This design was run with a modified .lib file in place of the original IHP SG13G2 PDK's. Gate delays, capacitances and power were changed (see the excerpt below), so these are not the results of the original IHP SG13G2. The PDK's .lef, .gds and wire RC files are unchanged.

`src/rtl/regfile_wport_arbiter.sv`:
```
// Register-file write-port arbiter: WB has fixed priority, a starved debug write forces a one-cycle stall.
// Optional build macro ARB_STATS_EN adds o_stall_count, a saturating count of forced stalls.
module regfile_wport_arbiter #(
    parameter int DATA_WIDTH   = 32,
    parameter int ADDR_WIDTH   = 5,
    parameter int STARVE_LIMIT = 8,
    parameter int CNT_WIDTH    = 4
) (
    input  logic                  i_clk,
    input  logic                  i_reset,
    input  logic                  i_wb_regwrite,
    input  logic [ADDR_WIDTH-1:0] i_wb_addr,
    input  logic [DATA_WIDTH-1:0] i_wb_data,
    input  logic                  i_dbg_req,
    input  logic [ADDR_WIDTH-1:0] i_dbg_addr,
    input  logic [DATA_WIDTH-1:0] i_dbg_data,
    output logic                  o_dbg_ack,
    output logic                  o_stall,
    output logic                  o_rf_we,
    output logic [ADDR_WIDTH-1:0] o_rf_addr,
`ifdef ARB_STATS_EN
    output logic [15:0]           o_stall_count,
`endif
    output logic [DATA_WIDTH-1:0] o_rf_data
);

    localparam logic [1:0] S_PIPE  = 2'd0;
    localparam logic [1:0] S_WAIT  = 2'd1;
    localparam logic [1:0] S_STALL = 2'd2;

    localparam logic [CNT_WIDTH-1:0] CNT_MAX = '1;
    localparam logic [CNT_WIDTH-1:0] LIMIT   = CNT_WIDTH'(STARVE_LIMIT);

    if (STARVE_LIMIT < 1 || STARVE_LIMIT > (2**CNT_WIDTH) - 1) begin : g_bad_limit
        $error("STARVE_LIMIT out of range for CNT_WIDTH");
    end

    logic [1:0]                r_state;
    logic [CNT_WIDTH-1:0]      r_cnt;
    logic                      r_stall;
    logic                      r_dbg_ack;
    logic                      r_rf_we;
    logic [ADDR_WIDTH-1:0]     r_rf_addr;
    logic [DATA_WIDTH-1:0]     r_rf_data;

    logic                      w_dbg_req;
    logic                      w_wb_we;
    logic                      w_dbg_we;
    logic [CNT_WIDTH-1:0]      w_cnt_next;
    logic                      w_starved;

    // The ack cycle doubles as the cooldown: a request still high while ack is visible is ignored.
    assign w_dbg_req  = i_dbg_req && !r_dbg_ack;
    assign w_wb_we    = i_wb_regwrite && (i_wb_addr != '0);
    assign w_dbg_we   = (i_dbg_addr != '0);
    assign w_cnt_next = (r_cnt == CNT_MAX) ? r_cnt : r_cnt + 1'b1;
    assign w_starved  = (w_cnt_next >= LIMIT);

    // NOTE: all state uses non-blocking assignments so every branch reads pre-edge values.
    always_ff @(posedge i_clk) begin
        if (i_reset) begin
            r_state   <= S_PIPE;
            r_cnt     <= '0;
            r_stall   <= 1'b0;
            r_dbg_ack <= 1'b0;
            r_rf_we   <= 1'b0;
            r_rf_addr <= '0;
            r_rf_data <= '0;
        end else begin
            r_rf_we   <= 1'b0;
            r_dbg_ack <= 1'b0;
            case (r_state)
                S_PIPE: begin
                    if (i_wb_regwrite) begin
                        r_rf_we   <= w_wb_we;
                        r_rf_addr <= i_wb_addr;
                        r_rf_data <= i_wb_data;
                        if (w_dbg_req) begin
                            r_cnt   <= {{(CNT_WIDTH-1){1'b0}}, 1'b1};
                            r_state <= S_WAIT;
                        end
                    end else if (w_dbg_req) begin
                        r_rf_we   <= w_dbg_we;
                        r_rf_addr <= i_dbg_addr;
                        r_rf_data <= i_dbg_data;
                        r_dbg_ack <= 1'b1;
                    end
                end
                S_WAIT: begin
                    if (i_wb_regwrite) begin
                        r_rf_we   <= w_wb_we;
                        r_rf_addr <= i_wb_addr;
                        r_rf_data <= i_wb_data;
                        r_cnt     <= w_cnt_next;
                        if (w_starved) begin
                            r_stall <= 1'b1;
                            r_state <= S_STALL;
                        end
                    end else begin
                        r_rf_we   <= w_dbg_we;
                        r_rf_addr <= i_dbg_addr;
                        r_rf_data <= i_dbg_data;
                        r_dbg_ack <= 1'b1;
                        r_cnt     <= '0;
                        r_state   <= S_PIPE;
                    end
                end
                S_STALL: begin
                    // Pipeline is frozen, so WB is ignored; it re-presents its write afterwards.
                    r_rf_we   <= w_dbg_we;
                    r_rf_addr <= i_dbg_addr;
                    r_rf_data <= i_dbg_data;
                    r_dbg_ack <= 1'b1;
                    r_cnt     <= '0;
                    r_stall   <= 1'b0;
                    r_state   <= S_PIPE;
                end
                default: begin
                    r_cnt   <= '0;
                    r_stall <= 1'b0;
                    r_state <= S_PIPE;
                end
            endcase
        end
    end

`ifdef ARB_STATS_EN
    logic [15:0] r_stall_count;

    always_ff @(posedge i_clk) begin
        if (i_reset) begin
            r_stall_count <= '0;
        end else if (r_state == S_WAIT && i_wb_regwrite && w_starved
                     && r_stall_count != 16'hFFFF) begin
            r_stall_count <= r_stall_count + 16'd1;
        end
    end

    assign o_stall_count = r_stall_count;
`endif

    assign o_dbg_ack = r_dbg_ack;
    assign o_stall   = r_stall;
    assign o_rf_we   = r_rf_we;
    assign o_rf_addr = r_rf_addr;
    assign o_rf_data = r_rf_data;

endmodule

```
`config.mk`:
```
export PLATFORM = ihp-sg13g2
export DESIGN_NAME = regfile_wport_arbiter
export DESIGN_NICKNAME = d
export VERILOG_FILES = /design/src/rtl/regfile_wport_arbiter.sv
export SDC_FILE = /design/constraint.sdc
export NUM_CORES = 1
export LEC_CHECK = 0
export BUFFER_PORTS_ARGS = -buffer_cell sg13g2_buf_1
export CAP_MARGIN = 40
export CORE_ASPECT_RATIO = 1.4
export CORE_MARGIN = 18
export CORE_UTILIZATION = 47
export CTS_CLUSTER_DIAMETER = 150
export CTS_CLUSTER_SIZE = 5
export DETAILED_ROUTE_END_ITERATION = 7
export GPL_ROUTABILITY_DRIVEN = 0
export GPL_TIMING_DRIVEN = 0
export LIB_FILES = /design/modified/sg13g2_stdcell_typ_1p20V_25C.lib
export PLACE_DENSITY = 0.75
export SYNTH_ARGS = -nofsm -noshare
export SYNTH_HDL_FRONTEND = slang
export SYNTH_SLANG_ARGS = --single-unit
```
`constraint.sdc`:
```
create_clock -name i_clk -period 1.41 [get_ports i_clk]
set_input_delay 0.0705 -clock i_clk [delete_from_list [all_inputs] [get_ports i_clk]]
set_output_delay 0.0705 -clock i_clk [all_outputs]
set_load 0.005 [all_outputs]
```
`ihp-sg13g2_excerpts/config.mk`:
```
# Some lines of ihp-sg13g2/config.mk
# The design's config.mk overrides what is set with ?=.
export DONT_USE_CELLS += \
sg13g2_lgcp_1 \
sg13g2_sighold \
sg13g2_slgcp_1 \
sg13g2_dfrbp_2
export IO_PLACER_V ?= Metal2
export IO_PLACER_H ?= Metal3
export CORE_MARGIN ?= 17.5
export PLACE_DENSITY ?= 0.65
export MIN_ROUTING_LAYER    ?= Metal2
export MAX_ROUTING_LAYER    ?= Metal5
```
`ihp-sg13g2_excerpts/tech.lef`:
```
# Some lines of ihp-sg13g2/lef/sg13g2_tech.lef
LAYER Metal2
  TYPE ROUTING ;
  DIRECTION VERTICAL ;
  PITCH 0.48 ;
  WIDTH 0.20 ;
END Metal2
LAYER Metal3
  TYPE ROUTING ;
  DIRECTION HORIZONTAL ;
  PITCH 0.42 ;
  WIDTH 0.20 ;
END Metal3
LAYER Metal4
  TYPE ROUTING ;
  DIRECTION VERTICAL ;
  PITCH 0.48 ;
  WIDTH 0.20 ;
END Metal4
LAYER Metal5
  TYPE ROUTING ;
  DIRECTION HORIZONTAL ;
  PITCH 0.42 ;
  WIDTH 0.20 ;
END Metal5
# Some lines of ihp-sg13g2/lef/sg13g2_stdcell.lef
SITE CoreSite
  CLASS CORE ;
  SIZE 0.48 BY 3.78 ;
END CoreSite
```
`ihp-sg13g2_excerpts/setRC.tcl`:
```
# Some lines of ihp-sg13g2/setRC.tcl
# kohm/um and pF/um, for estimates until the routed wires are extracted.
set_layer_rc -layer Metal2 -resistance 2.53519E-03 -capacitance 1.69121E-04
set_layer_rc -layer Metal3 -resistance 1.54329E-03 -capacitance 1.82832E-04
set_layer_rc -layer Metal4 -resistance 6.31424E-04 -capacitance 1.66454E-04
set_layer_rc -layer Metal5 -resistance 6.84051E-04 -capacitance 8.57431E-05
set_wire_rc -signal -resistance 2.07259E-03 -capacitance 1.73072E-04
set_wire_rc -clock -resistance 2.48603E-03 -capacitance 1.44812E-04
```
`ihp-sg13g2_excerpts/modified/cells.lib`:
```
/* modified .lib (not the original values) */
/* An excerpt, not the whole library; the values are the modified ones that the flow read. It holds,
   for a selection of cell families, the type with the most total area after synthesis of run 1. It
   also covers part of the worst setup path after layout of run 1. Some of that path's arcs have
   their delay table, with only the index points near the path's slews and loads. Further tables are
   examples, with their first few index points only. Other cells, attributes and tables are omitted.
   */
/* /design/modified/sg13g2_stdcell_typ_1p20V_25C.lib (modified) */
library (sg13g2_stdcell_typ_1p20V_25C) {
  delay_model : table_lookup;
  capacitive_load_unit (1,pf);
  leakage_power_unit : "1pW";
  time_unit : "1ns";
  voltage_unit : "1V";
  nom_voltage : 1.2;
  power_lut_template (POWER_7x7ds1) {
    variable_1 : input_transition_time;
    variable_2 : total_output_net_capacitance;
  }
  lu_table_template (TIMING_DELAY_7x7ds1) {
    variable_1 : input_net_transition;
    variable_2 : total_output_net_capacitance;
  }
  power_lut_template (passive_POWER_7x1ds1) {
    variable_1 : input_transition_time;
  }
  cell (sg13g2_a21oi_1) {
    area : 9.072;
    cell_leakage_power : 123.635;
    pin (Y) {
      direction : "output";
      function : "!((A1*A2)+B1)";
      max_capacitance : 0.3;
      timing () {
        related_pin : "A1";
        timing_sense : negative_unate;
        timing_type : combinational;
        cell_rise (TIMING_DELAY_7x7ds1) {
          index_1 ("0.0186, 0.0966, 0.174");
          index_2 ("0.001, 0.0234");
          values ( \
            "0.0708344, 0.269842", \
            "0.109698, 0.318855", \
            "0.130972, 0.360063" \
          );
        }
      }
      internal_power () {
        related_pin : "B1";
        rise_power (POWER_7x7ds1) {
          index_1 ("0.0186, 0.0966");
          index_2 ("0.001, 0.0234, 0.039");
          values ( \
            "0.00302055, 0.00362321, 0.00356762", \
            "0.00294049, 0.00328801, 0.00335271" \
          );
        }
      }
    }
    pin (A1) {
      direction : "input";
      capacitance : 0.00373726;
    }
    pin (A2) {
      direction : "input";
      capacitance : 0.00378137;
    }
    pin (B1) {
      direction : "input";
      capacitance : 0.00356908;
    }
  }
  cell (sg13g2_and3_1) {
    area : 12.7008;
    cell_leakage_power : 126.129;
    pin (X) {
      direction : "output";
      function : "(A*B*C)";
      max_capacitance : 0.3;
      timing () {
        related_pin : "B";
        timing_sense : positive_unate;
        timing_type : combinational;
        cell_fall (TIMING_DELAY_7x7ds1) {
          index_1 ("0.0186, 0.0966");
          index_2 ("0.001, 0.0234, 0.039");
          values ( \
            "0.126063, 0.236736, 0.304424", \
            "0.196796, 0.309481, 0.377228" \
          );
        }
      }
      internal_power () {
        related_pin : "C";
        rise_power (POWER_7x7ds1) {
          index_1 ("0.0186, 0.0966");
          index_2 ("0.001, 0.0234");
          values ( \
            "0.0191925, 0.0198789", \
            "0.0187772, 0.0194674" \
          );
        }
      }
    }
    pin (A) {
      direction : "input";
      capacitance : 0.00225679;
    }
    pin (B) {
      direction : "input";
      capacitance : 0.00223782;
    }
    pin (C) {
      direction : "input";
      capacitance : 0.00224501;
    }
  }
  cell (sg13g2_buf_16) {
    area : 45.36;
    pin (X) {
      direction : "output";
      function : "A";
      max_capacitance : 4.8;
      timing () {
        related_pin : "A";
        timing_sense : positive_unate;
        timing_type : combinational;
        cell_fall (TIMING_DELAY_7x7ds1) {
          index_1 ("0.0186, 0.0966, 0.174");
          index_2 ("0.001, 0.3744");
          values ( \
            "0.0978405, 0.200818", \
            "0.155243, 0.260226", \
            "0.193356, 0.301504" \
          );
        }
      }
    }
    pin (A) {
      direction : "input";
      capacitance : 0.0160269;
    }
  }
  cell (sg13g2_buf_8) {
    area : 23.5872;
    cell_leakage_power : 644.202;
    pin (X) {
      direction : "output";
      function : "A";
      max_capacitance : 2.4;
    }
    pin (A) {
      direction : "input";
      capacitance : 0.00805183;
    }
  }
  cell (sg13g2_dfrbpq_1) {
    area : 48.9888;
    cell_leakage_power : 673.881;
    pin (Q) {
      direction : "output";
      function : "IQ";
      max_capacitance : 0.3;
    }
    pin (CLK) {
      direction : "input";
      capacitance : 0.00229883;
      internal_power () {
        rise_power (passive_POWER_7x1ds1) {
          index_1 ("0.0186, 0.0966, 0.174");
          values ( \
            "0.0160179, 0.0154577, 0.015496" \
          );
        }
      }
    }
    pin (D) {
      direction : "input";
      capacitance : 0.00117828;
    }
    pin (RESET_B) {
      direction : "input";
      capacitance : 0.00422193;
    }
    ff (IQ,IQN) {
      clear : "RESET_B'";
      clocked_on : "CLK";
      next_state : "D";
    }
  }
  cell (sg13g2_dfrbpq_2) {
    area : 50.8032;
    pin (Q) {
      direction : "output";
      function : "IQ";
      max_capacitance : 0.6;
      timing () {
        related_pin : "CLK";
        timing_sense : non_unate;
        timing_type : rising_edge;
        cell_fall (TIMING_DELAY_7x7ds1) {
          index_1 ("0.0186, 0.0966, 0.174");
          index_2 ("0.001, 0.0468");
          values ( \
            "0.263538, 0.362087", \
            "0.322909, 0.421345", \
            "0.362907, 0.461335" \
          );
        }
      }
    }
    pin (CLK) {
      direction : "input";
      capacitance : 0.00230662;
    }
    pin (D) {
      direction : "input";
      capacitance : 0.00118132;
    }
    pin (RESET_B) {
      direction : "input";
      capacitance : 0.0042585;
    }
    ff (IQ,IQN) {
      clear : "RESET_B'";
      clocked_on : "CLK";
      next_state : "D";
    }
  }
  cell (sg13g2_inv_1) {
    area : 5.4432;
    cell_leakage_power : 73.0837;
    pin (Y) {
      direction : "output";
      function : "!(A)";
      max_capacitance : 0.3;
      timing () {
        related_pin : "A";
        timing_sense : negative_unate;
        timing_type : combinational;
        cell_rise (TIMING_DELAY_7x7ds1) {
          index_1 ("0.0186, 0.0966, 0.174");
          index_2 ("0.001, 0.0234");
          values ( \
            "0.0407181, 0.168096", \
            "0.0788701, 0.25221", \
            "0.0979294, 0.318839" \
          );
        }
      }
    }
    pin (A) {
      direction : "input";
      capacitance : 0.0026954;
    }
  }
  cell (sg13g2_nand2_1) {
    area : 7.2576;
    cell_leakage_power : 81.2456;
    pin (Y) {
      direction : "output";
      function : "!(A*B)";
      max_capacitance : 0.3;
    }
    pin (A) {
      direction : "input";
      capacitance : 0.0032611;
    }
    pin (B) {
      direction : "input";
      capacitance : 0.00336528;
    }
  }
  cell (sg13g2_nand2b_2) {
    area : 14.5152;
    pin (Y) {
      direction : "output";
      function : "!(!A_N*B)";
      max_capacitance : 0.6;
      timing () {
        related_pin : "A_N";
        timing_sense : positive_unate;
        timing_type : combinational;
        cell_fall (TIMING_DELAY_7x7ds1) {
          index_1 ("0.0186, 0.0966");
          index_2 ("0.001, 0.0468");
          values ( \
            "0.14569, 0.325643", \
            "0.21173, 0.392072" \
          );
        }
      }
    }
    pin (A_N) {
      direction : "input";
      capacitance : 0.00248564;
    }
    pin (B) {
      direction : "input";
      capacitance : 0.0063457;
    }
  }
  cell (sg13g2_nor3_2) {
    area : 16.3296;
    pin (Y) {
      direction : "output";
      function : "!(A+B+C)";
      max_capacitance : 0.6;
      timing () {
        related_pin : "C";
        timing_sense : negative_unate;
        timing_type : combinational;
        cell_fall (TIMING_DELAY_7x7ds1) {
          index_1 ("0.174, 0.3294");
          index_2 ("0.001, 0.0468, 0.078");
          values ( \
            "0.0598297, 0.171817, 0.220128", \
            "0.074491, 0.22896, 0.290718" \
          );
        }
      }
    }
    pin (A) {
      direction : "input";
      capacitance : 0.00639326;
    }
    pin (B) {
      direction : "input";
      capacitance : 0.0063845;
    }
    pin (C) {
      direction : "input";
      capacitance : 0.00618475;
    }
  }
  cell (sg13g2_nor4_1) {
    area : 10.8864;
    cell_leakage_power : 137.671;
    pin (Y) {
      direction : "output";
      function : "!(A+B+C+D)";
      max_capacitance : 0.3;
    }
    pin (A) {
      direction : "input";
      capacitance : 0.00331529;
    }
    pin (B) {
      direction : "input";
      capacitance : 0.00333333;
    }
    pin (C) {
      direction : "input";
      capacitance : 0.00329929;
    }
    pin (D) {
      direction : "input";
      capacitance : 0.00314417;
    }
  }
  cell (sg13g2_o21ai_1) {
    area : 9.072;
    cell_leakage_power : 138.038;
    pin (Y) {
      direction : "output";
      function : "!((A1+A2)*B1)";
      max_capacitance : 0.3;
      timing () {
        related_pin : "A1";
        timing_sense : negative_unate;
        timing_type : combinational;
        cell_rise (TIMING_DELAY_7x7ds1) {
          index_1 ("0.0186, 0.0966");
          index_2 ("0.001, 0.0234");
          values ( \
            "0.0842203, 0.28177", \
            "0.120139, 0.3226" \
          );
        }
      }
    }
    pin (A1) {
      direction : "input";
      capacitance : 0.00337155;
    }
    pin (A2) {
      direction : "input";
      capacitance : 0.0033406;
    }
    pin (B1) {
      direction : "input";
      capacitance : 0.00320963;
    }
  }
  cell (sg13g2_or3_1) {
    area : 12.7008;
    cell_leakage_power : 195.077;
    pin (X) {
      direction : "output";
      function : "(A+B+C)";
      max_capacitance : 0.3;
      timing () {
        related_pin : "A";
        timing_sense : positive_unate;
        timing_type : combinational;
        cell_rise (TIMING_DELAY_7x7ds1) {
          index_1 ("0.0186, 0.0966");
          index_2 ("0.001, 0.0234, 0.039");
          values ( \
            "0.0800499, 0.163924, 0.218125", \
            "0.130748, 0.215111, 0.269262" \
          );
        }
      }
    }
    pin (A) {
      direction : "input";
      capacitance : 0.00295742;
    }
    pin (B) {
      direction : "input";
      capacitance : 0.0028815;
    }
    pin (C) {
      direction : "input";
      capacitance : 0.00273951;
    }
  }
  cell (sg13g2_tiehi) {
    area : 7.2576;
    cell_leakage_power : 60.9694;
    pin (L_HI) {
      direction : "output";
      function : "1";
    }
  }
}
```
The following results are with the modified .lib, not the original.
The excerpt's cells in the synthesized netlist of run 1.
Cells by type: dfrbpq_1 (count 46, area of all instances 2253.5 µm²); and3_1 (count 39, area of all instances 495.3 µm²); a21oi_1 (count 52, area of all instances 471.7 µm²); nor4_1 (count 41, area of all instances 446.3 µm²); inv_1 (count 43, area of all instances 234.1 µm²); buf_8 (count 9, area of all instances 212.3 µm²); buf_16 (count 3, area of all instances 136.1 µm²); o21ai_1 (count 3, area of all instances 27.2 µm²); or3_1 (count 2, area of all instances 25.4 µm²); nand2_1 (count 3, area of all instances 21.8 µm²); nor3_2 (count 1, area of all instances 16.3 µm²); nand2b_2 (count 1, area of all instances 14.5 µm²); tiehi (count 1, area of all instances 7.3 µm²); other types (16) (count 113, area of all instances 1197.5 µm²); total (count 357, area of all instances 5559.3 µm²).

Cell delays on the worst setup path of the routed design of run 1. Extracted parasitics: loads include the wires, and delays are computed at the effective capacitance, not at the whole load.

Path type: reg2reg. Launch clock arrival: 0.3969 ns.

Arc by arc: dfrbpq_2 (timing arc CLK -> Q, edges rise -> fall, wire delay to the input 0.0000 ns, input transition 0.0759 ns, output load 0.0159 pF, arc delay 0.3392 ns); nand2b_2 (timing arc A_N -> Y, edges fall -> fall, wire delay to the input 0.0002 ns, input transition 0.0589 ns, output load 0.0121 pF, arc delay 0.2235 ns); buf_8 (timing arc A -> X, edges fall -> fall, wire delay to the input 0.0001 ns, input transition 0.1088 ns, output load 0.0209 pF, arc delay 0.1724 ns); buf_16 (timing arc A -> X, edges fall -> fall, wire delay to the input 0.0003 ns, input transition 0.0408 ns, output load 0.0917 pF, arc delay 0.1382 ns); buf_16 (timing arc A -> X, edges fall -> fall, wire delay to the input 0.0015 ns, input transition 0.0505 ns, output load 0.0209 pF, arc delay 0.1268 ns); buf_16 (timing arc A -> X, edges fall -> fall, wire delay to the input 0.0003 ns, input transition 0.0325 ns, output load 0.0329 pF, arc delay 0.1168 ns); and3_1 (timing arc B -> X, edges fall -> fall, wire delay to the input 0.0001 ns, input transition 0.0347 ns, output load 0.0118 pF, arc delay 0.1942 ns); nor4_2 (timing arc A -> Y, edges fall -> rise, wire delay to the input 0.0002 ns, input transition 0.0910 ns, output load 0.0119 pF, arc delay 0.2206 ns); nor3_2 (timing arc C -> Y, edges rise -> fall, wire delay to the input 0.0002 ns, input transition 0.1838 ns, output load 0.0020 pF, arc delay 0.0633 ns).

Data arrival time: 1.9947 ns. Data required time: 1.6289 ns. Slack: -0.3658 ns.

The following results are with the modified .lib, not the original.
==> results of run 1 <==
==> worst reg2reg max path, stage by stage, from the launching register on <==
cell	delay (ns)
dfrbpq_2	0.34
nand2b_2	0.22
buf_8	0.17
buf_16	0.14
buf_16	0.13
buf_16	0.12
and3_1	0.19
nor4_2	0.22
nor3_2	0.06
==> cell families after synthesis <==
logic type | synth area share
simple gates | 0.270
compound gates | 0.175
buf+inv | 0.148
flops | 0.405
other cells | 0.00131
==> sequential cells by signal, indices dropped and copies added (netlist names) <==
register,count
o_dbg_ack,1
r_cnt,4
o_rf_data,32
o_rf_addr,5
o_rf_we,1
o_stall,1
r_state,2
==> final cells by class <==
class | instances | area, µm² | area share
Multi-Input combinational cell | 228 | 3030 | 0.343
Sequential cell | 46 | 2260 | 0.255
Timing Repair Buffer | 185 | 2090 | 0.237
Buffer | 35 | 699 | 0.0790
Tie cell | 46 | 334 | 0.0378
Inverter | 44 | 243 | 0.0275
Clock buffer | 16 | 185 | 0.0209
==> per-stage QoR <==
stage | util | setup TNS [ns]
6_report | 0.777 | -11.02
2_1_floorplan | - | -2.01
4_1_cts | 0.743 | -11.18
3_3_place_gp | 0.591 | -5.67
3_5_place_dp | 0.615 | -40.88
5_1_grt | 0.777 | -14.95
==> placed cells by master, fill, tap and decap left out, types with 22 or more instances in the layout <==
| cell | Yosys | layout |
|---|---|---|
| buf_1 | 9 | 161 |
| a21oi_2 | 30 | 55 |
| tiehi | 1 | 46 |
| dfrbpq_1 | 46 | 44 |
| inv_1 | 43 | 42 |
| and3_1 | 39 | 39 |
| nor3_1 | 41 | 37 |
| nor4_2 | 0 | 35 |
| a21oi_1 | 52 | 27 |
| buf_2 | 14 | 22 |
==> worst paths after layout <==
path / endpoint / slack [ns]
hold reg to reg: o_rf_data[21] / 0.47
setup reg to reg: o_rf_data[14] / -0.37
hold / removal: o_rf_data[2] / 0.09
setup / recovery: o_rf_data[14] / -0.37
==> layer usage <==
layer | vias to the layer above | GRT usage | wire length, µm
Metal4 | 0 | 0.00316 | 1010
Metal5 | - | 0 | 0
Metal1 | 1745 | - | -
Metal2 | 1646 | 0.314 | 9530
Metal3 | 181 | 0.137 | 6290
==> power by group <==
group	switching [mW]	total, mW	internal, mW
clock	0.312	0.904	0.592
combinational	0.291	0.832	0.541
sequential	0.0409	2.73	2.69
==> repair_timing <==
action	4_1_cts	5_1_grt
setup endpoints to repair	44	46
hold buffers	1	0
pin swaps	34	21
setup buffers	23	9
endpoints found under the hold margin	1	0
resized for setup	137	41
cloned	0	0
==> flow_summary_export.csv, run 1 <==
group,metric,value,unit
status,status,"finished, violations left",
synthesis,ys_ff_latch,46,
setup_path,critical_path_arrival,1.99,ns
setup_path,crit_type,"register to register",
sta,setup_viol,44,
setup_path,worst_path_most_repeated_cell,"buf_16",
sta,grt_setup_unrepaired,"true",
die,pin_count,118,
clock_network,cts_htree_levels,3,
placement,port-buffer-count,115,
clock_network,root_buffer,"buf_4",
die,start_util,0.489,
synthesis,yosys.area.top_type,"dfrbpq_1",
routing,drc,0,
finish,n_antenna_cell,0,
synthesis,synth.most_common_cell,"a21oi_1",
synthesis,synth_common_cells,"52 x a21oi_1, 46 x dfrbpq_1, 43 x inv_1",
power,fin_total_pwr,4.47,mW
setup_path,timing.rr.start,"r_state[0]",
clock_network,path_clk_slew,0.08,ns
synthesis,synthFlopType,"dfrbpq_1",
finish,syn2layout_area_growth,59.1,%
sta,whs,0.0926,ns
routing,wl_per_cell,28.0,µm
setup_path,critical_path_depth,8,
setup_path,critPathMaxStageDelay,0.34,ns
setup_path,critical_path_required,1.63,ns
finish,nFillCells,451,
global_route,antenna_found_initial,0,
global_route,grt_usage,0.108,
synthesis,netlist.area_leader.share,0.405,
synthesis,ys_seq_area_frac,0.405,
setup_path,start_kind,"register",
sta,fin_ws,-0.366,ns
setup_path,path_buf_inv,4,
sta,hold_viol_final,0,
clock_network,cts_tree,"built",
routing,vias,3572,
clock_network,cts_sinks,46,
routing,wl,16800,µm
synthesis,avgSynthCellArea,15.6,µm²
global_route,first_global_vias,3515,
routing,drtAntennaViolNets,0,
finish,final_area,8840,µm²
sta,slew_violations,0,
setup_path,startpoint,"r_state[0]",
clock_network,cts_made_buffers,9,
global_route,grt_overflow,0,
routing,drt_iter0_markers,363,
setup_path,cp_top_family,"simple AND/OR/NAND/NOR gates",
power,peakVddDrop,0.00597,V
die,nWellTaps,0,
setup_path,critPathMaxFanout,8,
die,design.core.area,11400,µm²
routing,avgViaCountPerCell,5.95,
placement,place_ws,-1.25,ns
sta,final.min_clock_period,1.78,ns
power,power_density,505,nW/µm²
setup_path,end_kind,"register",
routing,first_pass_iters,4,
flow_run,max_cap_violations,0,
synthesis,synth_area,5560,µm²
finish,fin_cells,600,
synthesis,ys.warnings.count,1,
synthesis,synth_cells,357,
die,rows,33,
power,p_leak,257,nW
placement,placedCellCount,555,
die,die_w,128,µm
status,violations,"negative setup slack",
setup_path,r2r_cells,8,
die,dieArea,21100,µm²
hold_path,hp-class,"primary input to register",
setup_path,crit_slowest_cell,"dfrbpq_2",
finish,nNetsFinal,673,
sta,finClkSkew,0.0133,ns
clock_network,clk_latency,0.40,ns
hold_path,holdPathStages,5,
sta,tightest_slew,0.413,ns
synthesis,synth.area.top_cells,"dfrbpq_1 41%, and3_1 8.9%, a21oi_1 8.5%, nor4_1 8.0%, a21oi_2 7.8%",
die,die_h,165,µm
placement,hpwl,11900,µm
global_route,grt_pass1_wl,24700,µm
setup_path,critical_path.cell_chain,"nand2b_2 > buf_8 > buf_16 > buf_16 > buf_16 > and3_1 > nor4_2 > nor3_2",
sta,fin_crit_sh,1.26,
sta,drv_fanout,0,
global_route,grt_max_degree,9,
placement,place_area,7000,µm²
synthesis,yosys.cell_types.count,29,
sta,fmax,563,MHz
clock_network,clock_path_buffers,2,
hold_path,hp-start,"i_dbg_data[2]",
finish,drive_gt1_frac,0.300,
sta,max_slew_margin,0.835,
No activity file was read; power rests on OpenSTA's default activity.
==> run 2: changes to the inputs <==
--- a/config.mk
+++ b/config.mk
@@ -7,7 +7,7 @@
 export LEC_CHECK = 0
 export BUFFER_PORTS_ARGS = -buffer_cell sg13g2_buf_1
 export CAP_MARGIN = 40
-export CORE_ASPECT_RATIO = 1.4
+export CORE_ASPECT_RATIO = 0.8
 export CORE_MARGIN = 18
 export CORE_UTILIZATION = 47
 export CTS_CLUSTER_DIAMETER = 150
The following results are with the modified .lib, not the original.
==> flow_summary_export.csv, run 2 (synthesis gave the netlist of run 1 again) <==
group,metric,value,unit
clock_network,path_clk_slew,0.07,ns
sta,final.min_clock_period,1.76,ns
sta,setup_viol,43,
power,comb_power_share,0.189,
routing,drc,0,
status,violations,"negative setup slack",
clock_network,cts_htree_levels,3,
sta,slew_violations,0,
routing,metal2_length,8650,µm
global_route,grt_pass1_wl,25400,µm
setup_path,crit_type,"register to register",
die,rows,25,
die,pin_count,118,
setup_path,critical_path_arrival,1.96,ns
global_route,grt_overflow,0,
finish,nFillCells,467,
power,seq_power_share,0.612,
power,intPower,3.83,mW
die,die_w,158,µm
die,die_h,133,µm
sta,finClkSkew,0.0153,ns
placement,place_area,7000,µm²
clock_network,cts_sinks,46,
power,power.switching,633,µW
power,peakVddDrop,0.00769,V
routing,wl,17100,µm
global_route,first_global_vias,3613,
setup_path,timing.rr.start,"r_state[1]",
routing,avgViaCountPerCell,5.80,
finish,n_antenna_cell,0,
setup_path,r2r_cells,9,
clock_network,root_buffer,"buf_4",
sta,hold_viol_final,0,
finish,largest_reg_flops,32,
setup_path,reg2reg_to,"o_rf_data[17]",
routing,first_pass_iters,4,
placement,hpwl,12000,µm
sta,max_slew_margin,0.836,
sta,drv_fanout,0,
setup_path,crit_path_end,"o_rf_data[17]",
routing,wl_per_cell,28.6,µm
status,status,"finished, violations left",
global_route,grt_usage,0.108,
routing,wl_metal3,7730,µm
sta,tns,-11.34,ns
die,dieArea,21000,µm²
sta,fin_crit_sh,1.25,
power,p_clk_frac,0.199,
finish,syn2layout_area_growth,57.8,%
finish,nNetsFinal,669,
power,p_sw_frac,0.142,
routing,route.metal4.wl,676,µm
finish,most-common-layout-cells,"155 x buf_1, 60 x a21oi_2, 46 x tiehi, 45 x dfrbpq_1, 41 x inv_1",
hold_path,hp-class,"primary input to register",
sta,grt_setup_unrepaired,"true",
clock_network,cts_tree,"built",
die,nWellTaps,0,
placement,port-buffer-count,115,
flow_run,max_cap_violations,0,
setup_path,startpoint,"r_state[1]",
finish,final_common_cell,"buf_1",
die,start_util,0.486,
die,design.core.area,11400,µm²
setup_path,reg2reg_slack,-0.35,ns
global_route,grt_max_degree,9,
clock_network,clock_path_buffers,2,
sta,fin_ws,-0.354,ns
setup_path,critPathMaxFanout,7,
sta,fmax,567,MHz
finish,drive_gt1_frac,0.310,
clock_network,clk_latency,0.40,ns
power,p_leak,263,nW
global_route,antenna_found_initial,0,
routing,vias,3459,
routing,drtAntennaViolNets,0,
power,power_density,509,nW/µm²
setup_path,critical_path_required,1.61,ns
setup_path,start_kind,"register",
sta,tightest_slew,0.411,ns
setup_path,end_kind,"register",
routing,top_layer,"Metal4",
finish,final_area,8770,µm²
routing,drt_iter0_markers,277,
clock_network,cts_made_buffers,9,
[run 2: worst min path at each step]
stage / start / end / slack, ns / cells past startpoint
finish: i_dbg_data[7] / o_rf_data[7] / 0.11 / 5
global route: i_wb_addr[3] / o_rf_we / 0.1 / 3
CTS: i_dbg_data[16] / o_rf_data[16] / 0.10 / 5
detailed placement: i_reset / o_rf_data[22] / 0.31 / 2
global placement: o_rf_data[18] / o_rf_data[18] / 0.43 / 2
floorplan: o_rf_we / o_rf_we / 0.32 / 0
[run 2: power by group through the flow]
stage	logic, mW	clock network (mW)	registers, mW
after floorplan	0.349	0	2.78
after global placement	0.557	0	2.78
after detailed placement	0.596	0	2.78
after CTS	0.780	0.897	2.73
after global routing	0.899	0.962	2.73
final	0.846	0.889	2.73
[run 2: critical path, stage by stage (launching register included)]
cell      delay [ns]
dfrbpq_1        0.33
buf_8           0.15
nand2b_2        0.11
buf_8           0.16
buf_16          0.13
buf_16          0.12
buf_2           0.12
and3_1          0.18
nor4_2          0.17
nor3_2          0.09
[run 2: repair_timing]
| action | in CTS | in global routing |
|---|---|---|
| resized for setup | 139 | 39 |
| pin swaps | 42 | 21 |
| hold buffers | 1 | 0 |
| endpoints found under the hold margin | 1 | 0 |
| setup buffers | 20 | 6 |
| setup endpoints to repair | 44 | 46 |
[run 2: cell type report]
type,count,area [µm²],area share
clock buffer,16,185,0.0211
sequential,46,2260,0.257
multi-input combinational,228,3020,0.345
tie,46,334,0.0381
buffer,37,673,0.0767
inverter,44,245,0.0279
timing repair buffer,179,2050,0.234
[run 2: routing by layer]
layer   vias up  track usage
Metal1     1734            -
Metal2     1602        0.262
Metal3      123        0.176
Metal4        0      0.00151
Metal5        -            0
[run 2: through the flow]
stage | setup WS (ns) | instances | hold WS (ns) | power, mW | util
2_1_floorplan | -0.0700 | 402 | 0.316 | 3.13 | -
3_3_place_gp | -0.192 | 517 | 0.434 | 3.34 | 0.588
3_5_place_dp | -1.24 | 555 | 0.308 | 3.38 | 0.612
4_1_cts | -0.315 | 591 | 0.100 | 4.41 | 0.737
5_1_grt | -0.409 | 596 | 0.0982 | 4.59 | 0.767
6_report | -0.354 | 596 | 0.113 | 4.47 | 0.767
==> run 3: changes to the inputs <==
--- a/config.mk
+++ b/config.mk
@@ -10,6 +10,7 @@
 export CORE_ASPECT_RATIO = 0.8
 export CORE_MARGIN = 18
 export CORE_UTILIZATION = 47
+export CTS_BUF_LIST = sg13g2_buf_16
 export CTS_CLUSTER_DIAMETER = 150
 export CTS_CLUSTER_SIZE = 5
 export DETAILED_ROUTE_END_ITERATION = 7
The following results are with the modified .lib, not the original.
==> flow_summary_export.csv, run 3 (synthesis gave the netlist of run 1 again) <==
group,metric,value,unit
clock_network,cts_tree,"built",
sta,grt_setup_unrepaired,"true",
finish,n_antenna_cell,0,
sta,fmax,557,MHz
clock_network,hold_buffers,0,
sta,fin_ws,-0.387,ns
routing,drt_iter0_markers,298,
sta,fin_crit_sh,1.27,
finish,largest_reg_flops,32,
clock_network,cts_made_buffers,9,
power,fin_total_pwr,5.83,mW
sta,drv_fanout,0,
finish,most-common-layout-cells,"149 x buf_1, 58 x a21oi_2, 50 x inv_1, 46 x tiehi, 45 x dfrbpq_1",
finish,nNetsFinal,665,
routing,avgViaCountPerCell,5.80,
global_route,grt_usage,0.107,
setup_path,start_kind,"register",
status,violations,"negative setup slack",
routing,wl_per_cell,28.2,µm
power,p_leak,261,nW
die,pin_count,118,
status,status,"finished, violations left",
global_route,antenna_found_initial,0,
clock_network,cts_sinks,46,
global_route,grt_pass1_wl,25100,µm
sta,slew_violations,0,
die,dieArea,21000,µm²
power,peakVddDrop,0.0144,V
placement,place_ws,-1.24,ns
setup_path,crit_type,"register to register",
hold_path,hp-class,"primary input to register",
global_route,first_global_vias,3557,
flow_run,max_cap_violations,0,
setup_path,end_kind,"register",
clock_network,clk_latency,0.27,ns
setup_path,critPathMaxFanout,8,
clock_network,root_buffer,"buf_16",
die,start_util,0.486,
setup_path,critical_path_required,1.45,ns
clock_network,clock_path_buffers,2,
routing,drtAntennaViolNets,0,
sta,tightest_slew,0.455,ns
die,nWellTaps,0,
routing,vias,3435,
sta,final.min_clock_period,1.80,ns
setup_path,critical_path_arrival,1.84,ns
finish,drive_gt1_frac,0.291,
clock_network,cts_htree_levels,3,
die,rows,25,
routing,wl,16700,µm
sta,hold_viol_final,0,
global_route,grt_overflow,0,
finish,final_common_cell,"buf_1",
global_route,grt_max_degree,9,
sta,setup_viol,44,
sta,finClkSkew,0.00321,ns
placement,port-buffer-count,115,
placement,hpwl,12000,µm
die,design.core.area,11400,µm²
finish,syn2layout_area_growth,60.4,%
die,die_w,158,µm
power,power_density,654,nW/µm²
routing,drc,0,
die,die_h,133,µm
finish,nFillCells,448,
clock_network,path_clk_slew,0.04,ns
sta,max_slew_margin,0.818,
routing,first_pass_iters,4,
==> run 3: metal layers <==
metal | track usage | vias up | wire length, µm
Metal1 | - | 1720 | -
Metal2 | 0.256 | 1577 | 8170
Metal3 | 0.180 | 136 | 7750
Metal4 | 0.00108 | 2 | 739
Metal5 | 0 | - | 12
==> run 3: repair_timing <==
item | CTS | global route
gates resized for setup | 141 | 30
setup buffers | 17 | 7
pin swaps | 44 | 18
endpoints found under the setup margin | 44 | 46
==> run 3: critical path: stages (launching register included) <==
cell	delay, ns
dfrbpq_2	0.33
buf_1	0.15
or2_2	0.19
nor3_2	0.17
buf_8	0.20
buf_16	0.13
buf_16	0.11
buf_16	0.12
nor4_2	0.05
nor3_1	0.12
==> run 3: path summary, 6_finish.rpt <==
| path | start | endpoint | slack, ns | cells past startpoint |
|---|---|---|---|---|
| worst max register to register | r_state[0] | o_rf_data[31] | -0.39 | 9 |
| worst min register to register | o_rf_data[29] | o_rf_data[29] | 0.46 | 2 |
| worst min-delay path | i_reset | o_rf_data[22] | 0.03 | 2 |
| worst max-delay path | r_state[0] | o_rf_data[31] | -0.39 | 9 |
==> run 3: report_power, final <==
part           total, mW  internal, mW  switching, mW
Clock               2.25          1.84          0.405
Sequential          2.76          2.71         0.0419
Combinational      0.828         0.541          0.287
Total               5.83          5.10          0.733
==> run 3: final cells by class <==
cell class                      instances  area [µm²]  share of cell area
Buffer                                 36         664              0.0745
Clock buffer                            9         408              0.0458
Clock inverter                          7        38.1             0.00427
Inverter                               44         241              0.0271
Multi-Input combinational cell        228        2970               0.334
Sequential cell                        46        2260               0.253
Tie cell                               46         334              0.0374
Timing Repair Buffer                  176        2000               0.224
==> run 3: through the flow <==
stage	hold slack (ns)	area, µm²	cells	util	TNS, ns
floorplan	0.316	5890	402	-	-2.01
global placement	0.434	6720	517	0.588	-5.82
detailed placement	0.308	7000	555	0.612	-42.57
CTS	0.000580	8620	586	0.754	-9.72
global route	0.0290	8920	592	0.780	-16.45
finish	0.0279	8920	592	0.780	-13.02
